==> config.mk <==
export PLATFORM = ihp-sg13g2
export DESIGN_NAME = ahb_lite_master
export DESIGN_NICKNAME = d
export VERILOG_FILES = /design/src/rtl/ahb_lite_master.sv
export SDC_FILE = /design/constraint.sdc
export NUM_CORES = 1
export LEC_CHECK = 0
export BUFFER_PORTS_ARGS = -buffer_cell sg13g2_buf_4
export CORE_ASPECT_RATIO = 1.1
export CORE_MARGIN = 30
export CORE_UTILIZATION = 35
export CTS_CLUSTER_DIAMETER = 60
export DETAILED_ROUTE_END_ITERATION = 10
export PLACE_DENSITY_LB_ADDON = 0.3
export SETUP_SLACK_MARGIN = 0.2
export SLEW_MARGIN = 30
export SYNTH_ARGS = -nofsm -noshare
export SYNTH_HDL_FRONTEND = slang
export SYNTH_SLANG_ARGS = --single-unit
export TNS_END_PERCENT = 1
==> constraint.sdc <==
create_clock -name HCLK -period 1.4 [get_ports HCLK]
set_clock_uncertainty 0.15 [all_clocks]
set_input_delay 0.07 -clock HCLK [delete_from_list [all_inputs] [get_ports HCLK]]
set_output_delay 0.07 -clock HCLK [all_outputs]
set_load 0.005 [all_outputs]
==> src/rtl/ahb_lite_master.sv <==
// AHB-Lite manager: turns a valid/ready request stream into pipelined single
// transfers and returns read data and error status on a valid/ready response stream.
module ahb_lite_master #(
    parameter int ADDR_WIDTH = 12,
    parameter int DATA_WIDTH = 32,
    parameter bit SEC_TRANS  = 1'b0
) (
    input  logic                  HCLK,
    input  logic                  HRESET,
    input  logic                  req_valid,
    output logic                  req_ready,
    input  logic                  req_write,
    input  logic [ADDR_WIDTH-1:0] req_addr,
    input  logic [2:0]            req_size,
    input  logic [DATA_WIDTH-1:0] req_wdata,
    output logic                  rsp_valid,
    input  logic                  rsp_ready,
    output logic [DATA_WIDTH-1:0] rsp_rdata,
    output logic                  rsp_err,
    output logic [ADDR_WIDTH-1:0] HADDR,
    output logic [1:0]            HTRANS,
    output logic                  HWRITE,
    output logic [2:0]            HSIZE,
    output logic [2:0]            HBURST,
    output logic                  HNONSEC,
    output logic [DATA_WIDTH-1:0] HWDATA,
    input  logic [DATA_WIDTH-1:0] HRDATA,
    input  logic                  HREADY,
    input  logic                  HRESP
);

    if (DATA_WIDTH < 8 || DATA_WIDTH > 1024 || (DATA_WIDTH & (DATA_WIDTH - 1)) != 0) begin : g_bad_width
        $fatal(1, "ahb_lite_master: DATA_WIDTH must be a power of 2 in 8..1024");
    end

    localparam logic [2:0] MAX_SIZE = 3'($clog2(DATA_WIDTH / 8));

    typedef enum logic [1:0] {
        HTRANS_IDLE   = 2'b00,
        HTRANS_NONSEQ = 2'b10
    } htrans_e;

    typedef struct packed {
        logic [DATA_WIDTH-1:0] rdata;
        logic                  err;
    } rsp_t;

    // Address slot A: request currently presented on the bus
    logic                  a_valid;
    logic                  a_write;
    logic [ADDR_WIDTH-1:0] a_addr;
    logic [2:0]            a_size;
    logic [DATA_WIDTH-1:0] a_wdata;

    // Data slot D: transfer currently in its data phase
    logic                  d_valid;
    logic                  d_write;
    logic [DATA_WIDTH-1:0] d_wdata;

    rsp_t       fifo [3];
    logic [1:0] wr_ptr;
    logic [1:0] rd_ptr;
    logic [1:0] f_count;

    logic                  accept;
    logic                  a_done;
    logic                  d_done;
    logic                  pop;
    logic [2:0]            size_c;
    logic [ADDR_WIDTH-1:0] addr_aligned;
    logic [2:0]            outstanding;

    function automatic logic [1:0] ptr_next(input logic [1:0] p);
        return (p == 2'd2) ? 2'd0 : p + 2'd1;
    endfunction

    // NOTE: every signal written here gets a value before any condition, so no latch is inferred.
    always_comb begin
        size_c       = (req_size > MAX_SIZE) ? MAX_SIZE : req_size;
        addr_aligned = req_addr & ({ADDR_WIDTH{1'b1}} << size_c);
        outstanding  = {2'b00, a_valid} + {2'b00, d_valid} + {1'b0, f_count};
        pop          = (f_count != 2'd0) && rsp_ready;
        // Counting this cycle's pop lets a zero-wait bus sustain one transfer per cycle
        req_ready    = !HRESET && (!a_valid || HREADY) && ((outstanding - {2'b00, pop}) < 3'd3);
        accept       = req_valid && req_ready;
        a_done       = a_valid && HREADY;
        d_done       = d_valid && HREADY;
    end

    // NOTE: sequential state uses non-blocking assignments so every register samples pre-edge values.
    always_ff @(posedge HCLK) begin
        if (HRESET) begin
            a_valid <= 1'b0;
            a_write <= 1'b0;
            a_addr  <= '0;
            a_size  <= '0;
            a_wdata <= '0;
            d_valid <= 1'b0;
            d_write <= 1'b0;
            d_wdata <= '0;
        end else begin
            if (accept) begin
                a_valid <= 1'b1;
                a_write <= req_write;
                a_addr  <= addr_aligned;
                a_size  <= size_c;
                a_wdata <= req_wdata;
            end else if (a_done) begin
                a_valid <= 1'b0;
            end

            if (a_done) begin
                d_valid <= 1'b1;
                d_write <= a_write;
                d_wdata <= a_write ? a_wdata : '0;
            end else if (d_done) begin
                d_valid <= 1'b0;
            end
        end
    end

    // NOTE: the response storage is reset so rsp_rdata/rsp_err read back as zero after reset.
    always_ff @(posedge HCLK) begin
        if (HRESET) begin
            for (int i = 0; i < 3; i++) fifo[i] <= '0;
            wr_ptr  <= '0;
            rd_ptr  <= '0;
            f_count <= '0;
        end else begin
            if (d_done) begin
                fifo[wr_ptr] <= '{rdata: (d_write ? '0 : HRDATA), err: HRESP};
                wr_ptr       <= ptr_next(wr_ptr);
            end
            if (pop) rd_ptr <= ptr_next(rd_ptr);
            f_count <= f_count + {1'b0, d_done} - {1'b0, pop};
        end
    end

    assign HTRANS    = a_valid ? HTRANS_NONSEQ : HTRANS_IDLE;
    assign HADDR     = a_addr;
    assign HWRITE    = a_write;
    assign HSIZE     = a_size;
    assign HBURST    = 3'b000;
    assign HNONSEC   = !SEC_TRANS;
    assign HWDATA    = d_wdata;
    assign rsp_valid = (f_count != 2'd0);
    assign rsp_rdata = rsp_valid ? fifo[rd_ptr].rdata : '0;
    assign rsp_err   = rsp_valid ? fifo[rd_ptr].err : 1'b0;

endmodule

==> flow_summary.toml, run 1 <==
[die]
core_mm2 = 0.0536
fp.dieH_um = 305
initial_utilization_pct = 35.5
die-area_mm2 = 0.0860
ios = 175
placement_rows = 64
die_width_um = 282
n_tap_cell = 0

[critical_path]
setup.worst_path.class = "flop to output pin"
timing.critical_path.required_ns = 1.18
path_max_fanout = 3
startpoint_class_of_the_critical_path = "flop"
timing.critical_path.to_type = "output pin"
arrival_time_of_the_worst_setup_path_ns = 1.17

[placement]
place_worst_setup_slack_ns = 0.0570
dpl_cell_area_mm2 = 0.0233
numPortBuffers = 168
hpwl_um = 31400
placed_cells = 1400
gp_congestion = 0.554

[yosys]
netlist_instances = 971
synth_commonest_cells = "222 x dfrbpq_1, 132 x o21ai_1, 128 x nor2b_1, 68 x nand2_1, 68 x nand2b_1"
post_synth_num_cell_types = 31
yosys_register_bits = 222
mappedNetlistArea_mm2 = 0.0190
synth_area_leader_cell = "dfrbpq_1"
per_instance_average_area_after_synthesis_um2 = 19.6
synth_ff_type = "dfrbpq_1"
synth-warning-count = 1
ys_seq_area_share_pct = 57.1
yosysMostFrequentCell = "dfrbpq_1"
yosys-top-cells-area = "dfrbpq_1 57%, mux4_1 6.6%, o21ai_1 6.3%"
synth_top_area_share_pct = 57.1

[power]
share_comb_of_total_power_pct = 6.0
power.switching_mw = 2.40
cellPowerDensity_mw_per_mm2 = 555
share_clk_of_total_power_pct = 38.3
share_of_total_power_in_sequential_cells_pct = 55.7
p_int_mw = 13.4
worst_ir_drop_vdd_uv = 30800
power_switching_share_pct = 15.3
leakagePower_nw = 1840

[cts]
cts_made_buffers = 41
cts.reportedPaths.clkPinSlew_ns = 0.02
cts_tree = "done"
clock_sinks = 222
cts_hold_buffers = 94
cts_max_level = 3
ctsLongestPathBuffers = 3
clockRootBuffer = "buf_8"
worst_skew_pair.late_latency_ns = 0.29

[timing]
final_period_minus_worst_setup_slack_ns = 1.39
worst_slack_ns = 0.00864
setup-violations-final = 0
final.hold.worst_slack_ns = -0.00411
worst_slew_margin_rel_pct = 91.4
grt_setup_unrepaired = "true"
final-max-slew-violation-count = 0
highest_clock_rate_mhz = 719
layout_worst_path_cycle_share_pct = 99.4
max_fanout_violation_count = 0
final.setup.tns_ns = 0
hold_viol = 1
worst-slew-pin-transition_ns = 0.215

[global_route]
global_route_wire_length_before_repair_um = 62700
grt_remaining_overflow = 0
grt_start_max_net_pins = 9
number_of_antenna_violations_at_the_first_check_in_global_routing = 0
grt_pass1_vias = 8877
combined_global_route_utilization_of_all_metal_layers_pct = 6.20

[routing]
routed_wirelength_um = 41300
drtIter0Drc = 282
route.vias.total = 8118
drc = 0
drt_pre_antenna_iters = 4
final_antenna_net_count = 0
drt-wirelength-per-cell_um = 26.6
routed_via_density = 5.21

[flow_run]
cap_viol_max_count = 0

[final_layout]
final_nets = 1629
number_of_antenna_repair_diodes = 0
fraction_of_layout_instances_using_a_drive_strength_above_1_pct = 21.9
area_delta_synth_final_pct = 49.1
stdcell_count = 1557
stdcell_area_mm2 = 0.0284

[status]
outcome = "complete, but fails checks"
violations_in_the_final_reports = "negative hold slack"

[hold_path]
min-delay-path-class = "primary input to flop"
cell families after synthesis:
family / Yosys count / synth area share [%]
other: 2 / 0.0762
buffers and inverters: 129 / 6.16
AOI/OAI and AO/OA: 176 / 8.72
xor gates and xnor gates: 1 / 0.0762
DFF: 222 / 57.1
and+or+nand+nor: 358 / 16.5
muxes: 83 / 11.4
what timing repair did:
| action | 4_1_cts | 5_1_grt |
|---|---|---|
| pin swaps | 0 | 37 |
| setup buffers | 1 | 5 |
| endpoints found under the hold margin | 190 | 1 |
| endpoints found under the setup margin | 178 | 243 |
| gates resized for setup | 32 | 169 |
cell usage in the layout (no fill, tap or decap), types with 12 or more instances in the layout:
| cell type | count |
|---|---|
| a22oi_1 | 33 |
| buf_1 | 51 |
| buf_16 | 64 |
| buf_2 | 12 |
| buf_4 | 176 |
| buf_8 | 44 |
| dfrbpq_1 | 216 |
| dlygate4sd3_1 | 91 |
| inv_1 | 40 |
| mux2_1 | 50 |
| mux4_1 | 33 |
| nand2_1 | 67 |
| nand2b_1 | 68 |
| nand3_1 | 65 |
| nor2b_1 | 109 |
| nor2b_2 | 20 |
| o21ai_1 | 132 |
| tiehi | 223 |
through the flow:
| step | util [%] | power, mW |
|---|---|---|
| after floorplan | - | 9.25 |
| after detailed placement | 43.5 | 9.53 |
| after CTS | 50.2 | 15.8 |
| after global placement | 43.5 | 9.53 |
| after global routing | 52.9 | 16.2 |
| final | 52.9 | 15.8 |
routing by layer:
metal / wire, um / global-route usage [%]
Metal2: 22400 / 15.0
Metal3: 18700 / 10.2
Metal4: 290 / 0
Metal5: 7 / 0
sequential cells by signal, indices dropped and copies added (netlist names), named ones only:
signal and cells:
HADDR 12, HSIZE 2, HWDATA 32, HWRITE 1, a_valid 1, a_wdata 32
d_valid 1, d_write 1, f_count 2, fifo 132, rd_ptr 2, wr_ptr 2
area by class of cell:
| class | instances | area (um2) |
|---|---|---|
| sequential | 222 | 10900 |
| fill | 2820 | 25300 |
| clock inverter | 13 | 88.9 |
| multi-input combinational | 618 | 7080 |
| inverter | 36 | 201 |
| timing repair buffer | 396 | 6730 |
| clock buffer | 44 | 1760 |
| tie | 228 | 1650 |
worst paths after layout:
kind                            depth (start not counted)        start  slack (ns)             to
worst max-delay path                                    5         flop       0.009  rsp_rdata[11]
worst max register to register                          7   f_count[0]        0.11     a_wdata[4]
worst min register to register                          2  fifo[3][29]        0.13    fifo[3][29]
worst min-delay path                                    5    rsp_ready      -0.004     f_count[1]
power by group through the flow:
stage          clock [mW]  sequential [mW]  combinational, mW
2_1_floorplan           0             8.82              0.433
3_3_place_gp            0             8.83              0.690
3_5_place_dp            0             8.84              0.691
4_1_cts              6.15             8.77              0.866
5_1_grt              6.39             8.77               1.03
6_report             6.04             8.77              0.948
worst max-delay path, stage by stage (launching register included):
cell and delay (ns):
dfrbpq_2 0.24, buf_8 0.11, buf_1 0.09, mux4_1 0.26
nor2b_2 0.11, buf_4 0.08
(Power assumes the default switching activity.)
==> run 2: changes to the inputs <==
--- a/config.mk
+++ b/config.mk
@@ -8,7 +8,7 @@
 export BUFFER_PORTS_ARGS = -buffer_cell sg13g2_buf_4
 export CORE_ASPECT_RATIO = 1.1
 export CORE_MARGIN = 30
-export CORE_UTILIZATION = 35
+export CORE_UTILIZATION = 57
 export CTS_CLUSTER_DIAMETER = 60
 export DETAILED_ROUTE_END_ITERATION = 10
 export PLACE_DENSITY_LB_ADDON = 0.3
==> constraint.sdc (replaced) <==
create_clock -name HCLK -period 1.4 [get_ports HCLK]
set_clock_uncertainty 0.15 [all_clocks]
set_input_delay 0.28 -clock HCLK [delete_from_list [all_inputs] [get_ports HCLK]]
set_output_delay 0.28 -clock HCLK [all_outputs]
set_load 0.005 [all_outputs]
==> run 2 against run 1 <==
The run ends with negative setup slack unresolved; non-clock buffer count shrank 89; global-route usage grew 2.1 points; critical path depth is the same; register-to-register slack is essentially flat.
==> flow_summary.toml, run 2 (same netlist as run 1, synthesis figures left out) <==
[power]
power.switching_mw = 2.27
worst_ir_drop_vdd_uv = 5000
total_power_mw = 15.3
share_clk_of_total_power_pct = 37.9
power_switching_share_pct = 14.8
leakagePower_nw = 645
share_of_total_power_in_sequential_cells_pct = 57.3
share_comb_of_total_power_pct = 4.9
cellPowerDensity_mw_per_mm2 = 572
p_int_mw = 13.0

[die]
die-area_mm2 = 0.0590
die_width_um = 234
ios = 175
core_mm2 = 0.0328
fp.dieH_um = 252
initial_utilization_pct = 58.0
placement_rows = 50
n_tap_cell = 0

[final_layout]
final_nets = 1537
area_delta_synth_final_pct = 40.4
final_cell_mix = "223 x tiehi, 217 x dfrbpq_1, 179 x buf_4"
stdcell_area_mm2 = 0.0267
stdcell_count = 1457
number_of_antenna_repair_diodes = 0
flip_flop_count_of_the_largest_register_all_copies_and_words_added = 132
fraction_of_layout_instances_using_a_drive_strength_above_1_pct = 23.8
regMostFlops = "fifo"
layout.cells.most_common = "tiehi"
number_of_inserted_filler_cells_in_the_final_layout = 1120

[routing]
routed_via_density = 5.56
drt-wirelength-per-cell_um = 27.6
routed_wirelength_um = 40300
final_antenna_net_count = 0
drt_pre_antenna_iters = 4
route.vias.total = 8095
drc = 0
drtIter0Drc = 404

[cts]
ctsLongestPathBuffers = 3
clock_sinks = 222
clockRootBuffer = "buf_8"
cts_made_buffers = 38
cts.reportedPaths.clkPinSlew_ns = 0.02
cts_tree = "done"
worst_skew_pair.late_latency_ns = 0.29
cts_max_level = 3
cts_hold_buffers = 0

[critical_path]
setup.worst_path.class = "flop to output pin"
path_max_fanout = 8
arrival_time_of_the_worst_setup_path_ns = 1.12
timing.critical_path.to_type = "output pin"
timing.critical_path.required_ns = 0.97
startpoint_class_of_the_critical_path = "flop"

[timing]
worst_slew_margin_rel_pct = 90.7
hold_viol = 0
final_period_minus_worst_setup_slack_ns = 1.55
worst-slew-pin-transition_ns = 0.234
layout_worst_path_cycle_share_pct = 111
setup-violations-final = 34
highest_clock_rate_mhz = 644
final.hold.worst_slack_ns = 0.0328
max_fanout_violation_count = 0
worst_slack_ns = -0.153
final-max-slew-violation-count = 0
final.setup.tns_ns = -3.64
grt_setup_unrepaired = "true"

[placement]
placed_cells = 1409
gp_congestion = 0.569
dpl_cell_area_mm2 = 0.0236
hpwl_um = 29500
numPortBuffers = 168

[status]
violations_in_the_final_reports = "negative setup slack"
outcome = "complete, but fails checks"

[global_route]
grt_pass1_vias = 8183
global_route_wire_length_before_repair_um = 57100
number_of_antenna_violations_at_the_first_check_in_global_routing = 0
grt_start_max_net_pins = 9
combined_global_route_utilization_of_all_metal_layers_pct = 8.34
grt_remaining_overflow = 0

[hold_path]
min-delay-path-class = "primary input to flop"

[flow_run]
cap_viol_max_count = 0
run 2: cell types whose count changed in the layout (fill, tap and decap cells not counted), moves of 4 or more:
cell and change:
nand2_2 +9, buf_8 -4, inv_2 -5, dlygate4sd3_1 -91
nand2_1 -9, buf_1 -9, buf_2 +14
run 2: repair_timing:
item                                    4_1_cts  5_1_grt
gates resized for setup                      34      126
setup buffers                                 0        2
pin swaps                                     3       36
endpoints found under the setup margin      174      209
run 2: routing by layer:
| metal | global-route usage (%) | vias to the layer above | routed length [um] |
|---|---|---|---|
| Metal1 | - | 4258 | - |
| Metal2 | 21.2 | 3656 | 22000 |
| Metal5 | 0 | - | 0 |
| Metal3 | 12.9 | 181 | 17000 |
| Metal4 | 0.143 | 0 | 1270 |
run 2: path summary, 6_finish.rpt:
check	startpoint	to	slack, ns	depth (start not counted)
worst max-delay path	flop	rsp_rdata[27]	-0.15	5
worst min register to register	fifo[3][29]	fifo[3][29]	0.14	2
worst min-delay path	HRDATA[31]	fifo[1][32]	0.03	3
worst max register to register	f_count[0]	a_wdata[12]	0.12	6
run 2: area by class of cell:
class / instances / area, um2 / share of cell area (%)
inverters: 36 / 200 / 0.746
repair buffers: 307 / 5190 / 19.4
tie cells: 228 / 1650 / 6.19
multi-input cells: 618 / 7090 / 26.5
flip-flops and latches: 222 / 10900 / 40.7
clock inverters: 4 / 21.8 / 0.0814
clock buffers: 42 / 1710 / 6.39
run 2: metrics by stage:
| stage | util, % | setup slack (ns) |
|---|---|---|
| final | 81.4 | -0.153 |
| after global routing | 81.4 | -0.225 |
| after CTS | 77.7 | -0.161 |
| after detailed placement | 71.9 | -0.171 |
| after global placement | 71.9 | -0.00844 |
| after floorplan | - | 0.174 |
run 2: worst max-delay path: stages, from the launching register on:
cell,delay (ns)
dfrbpq_2,0.21
buf_16,0.10
buf_1,0.08
mux4_1,0.20
nor2b_2,0.13
buf_4,0.11
run 2: power groups by stage:
stage / Clock [mW] / Combinational [mW] / Sequential [mW]
5_1_grt: 6.07 / 0.806 / 8.77
6_report: 5.80 / 0.745 / 8.77
4_1_cts: 5.82 / 0.708 / 8.77
3_5_place_dp: 0 / 0.696 / 8.84
2_1_floorplan: 0 / 0.443 / 8.82
3_3_place_gp: 0 / 0.684 / 8.83
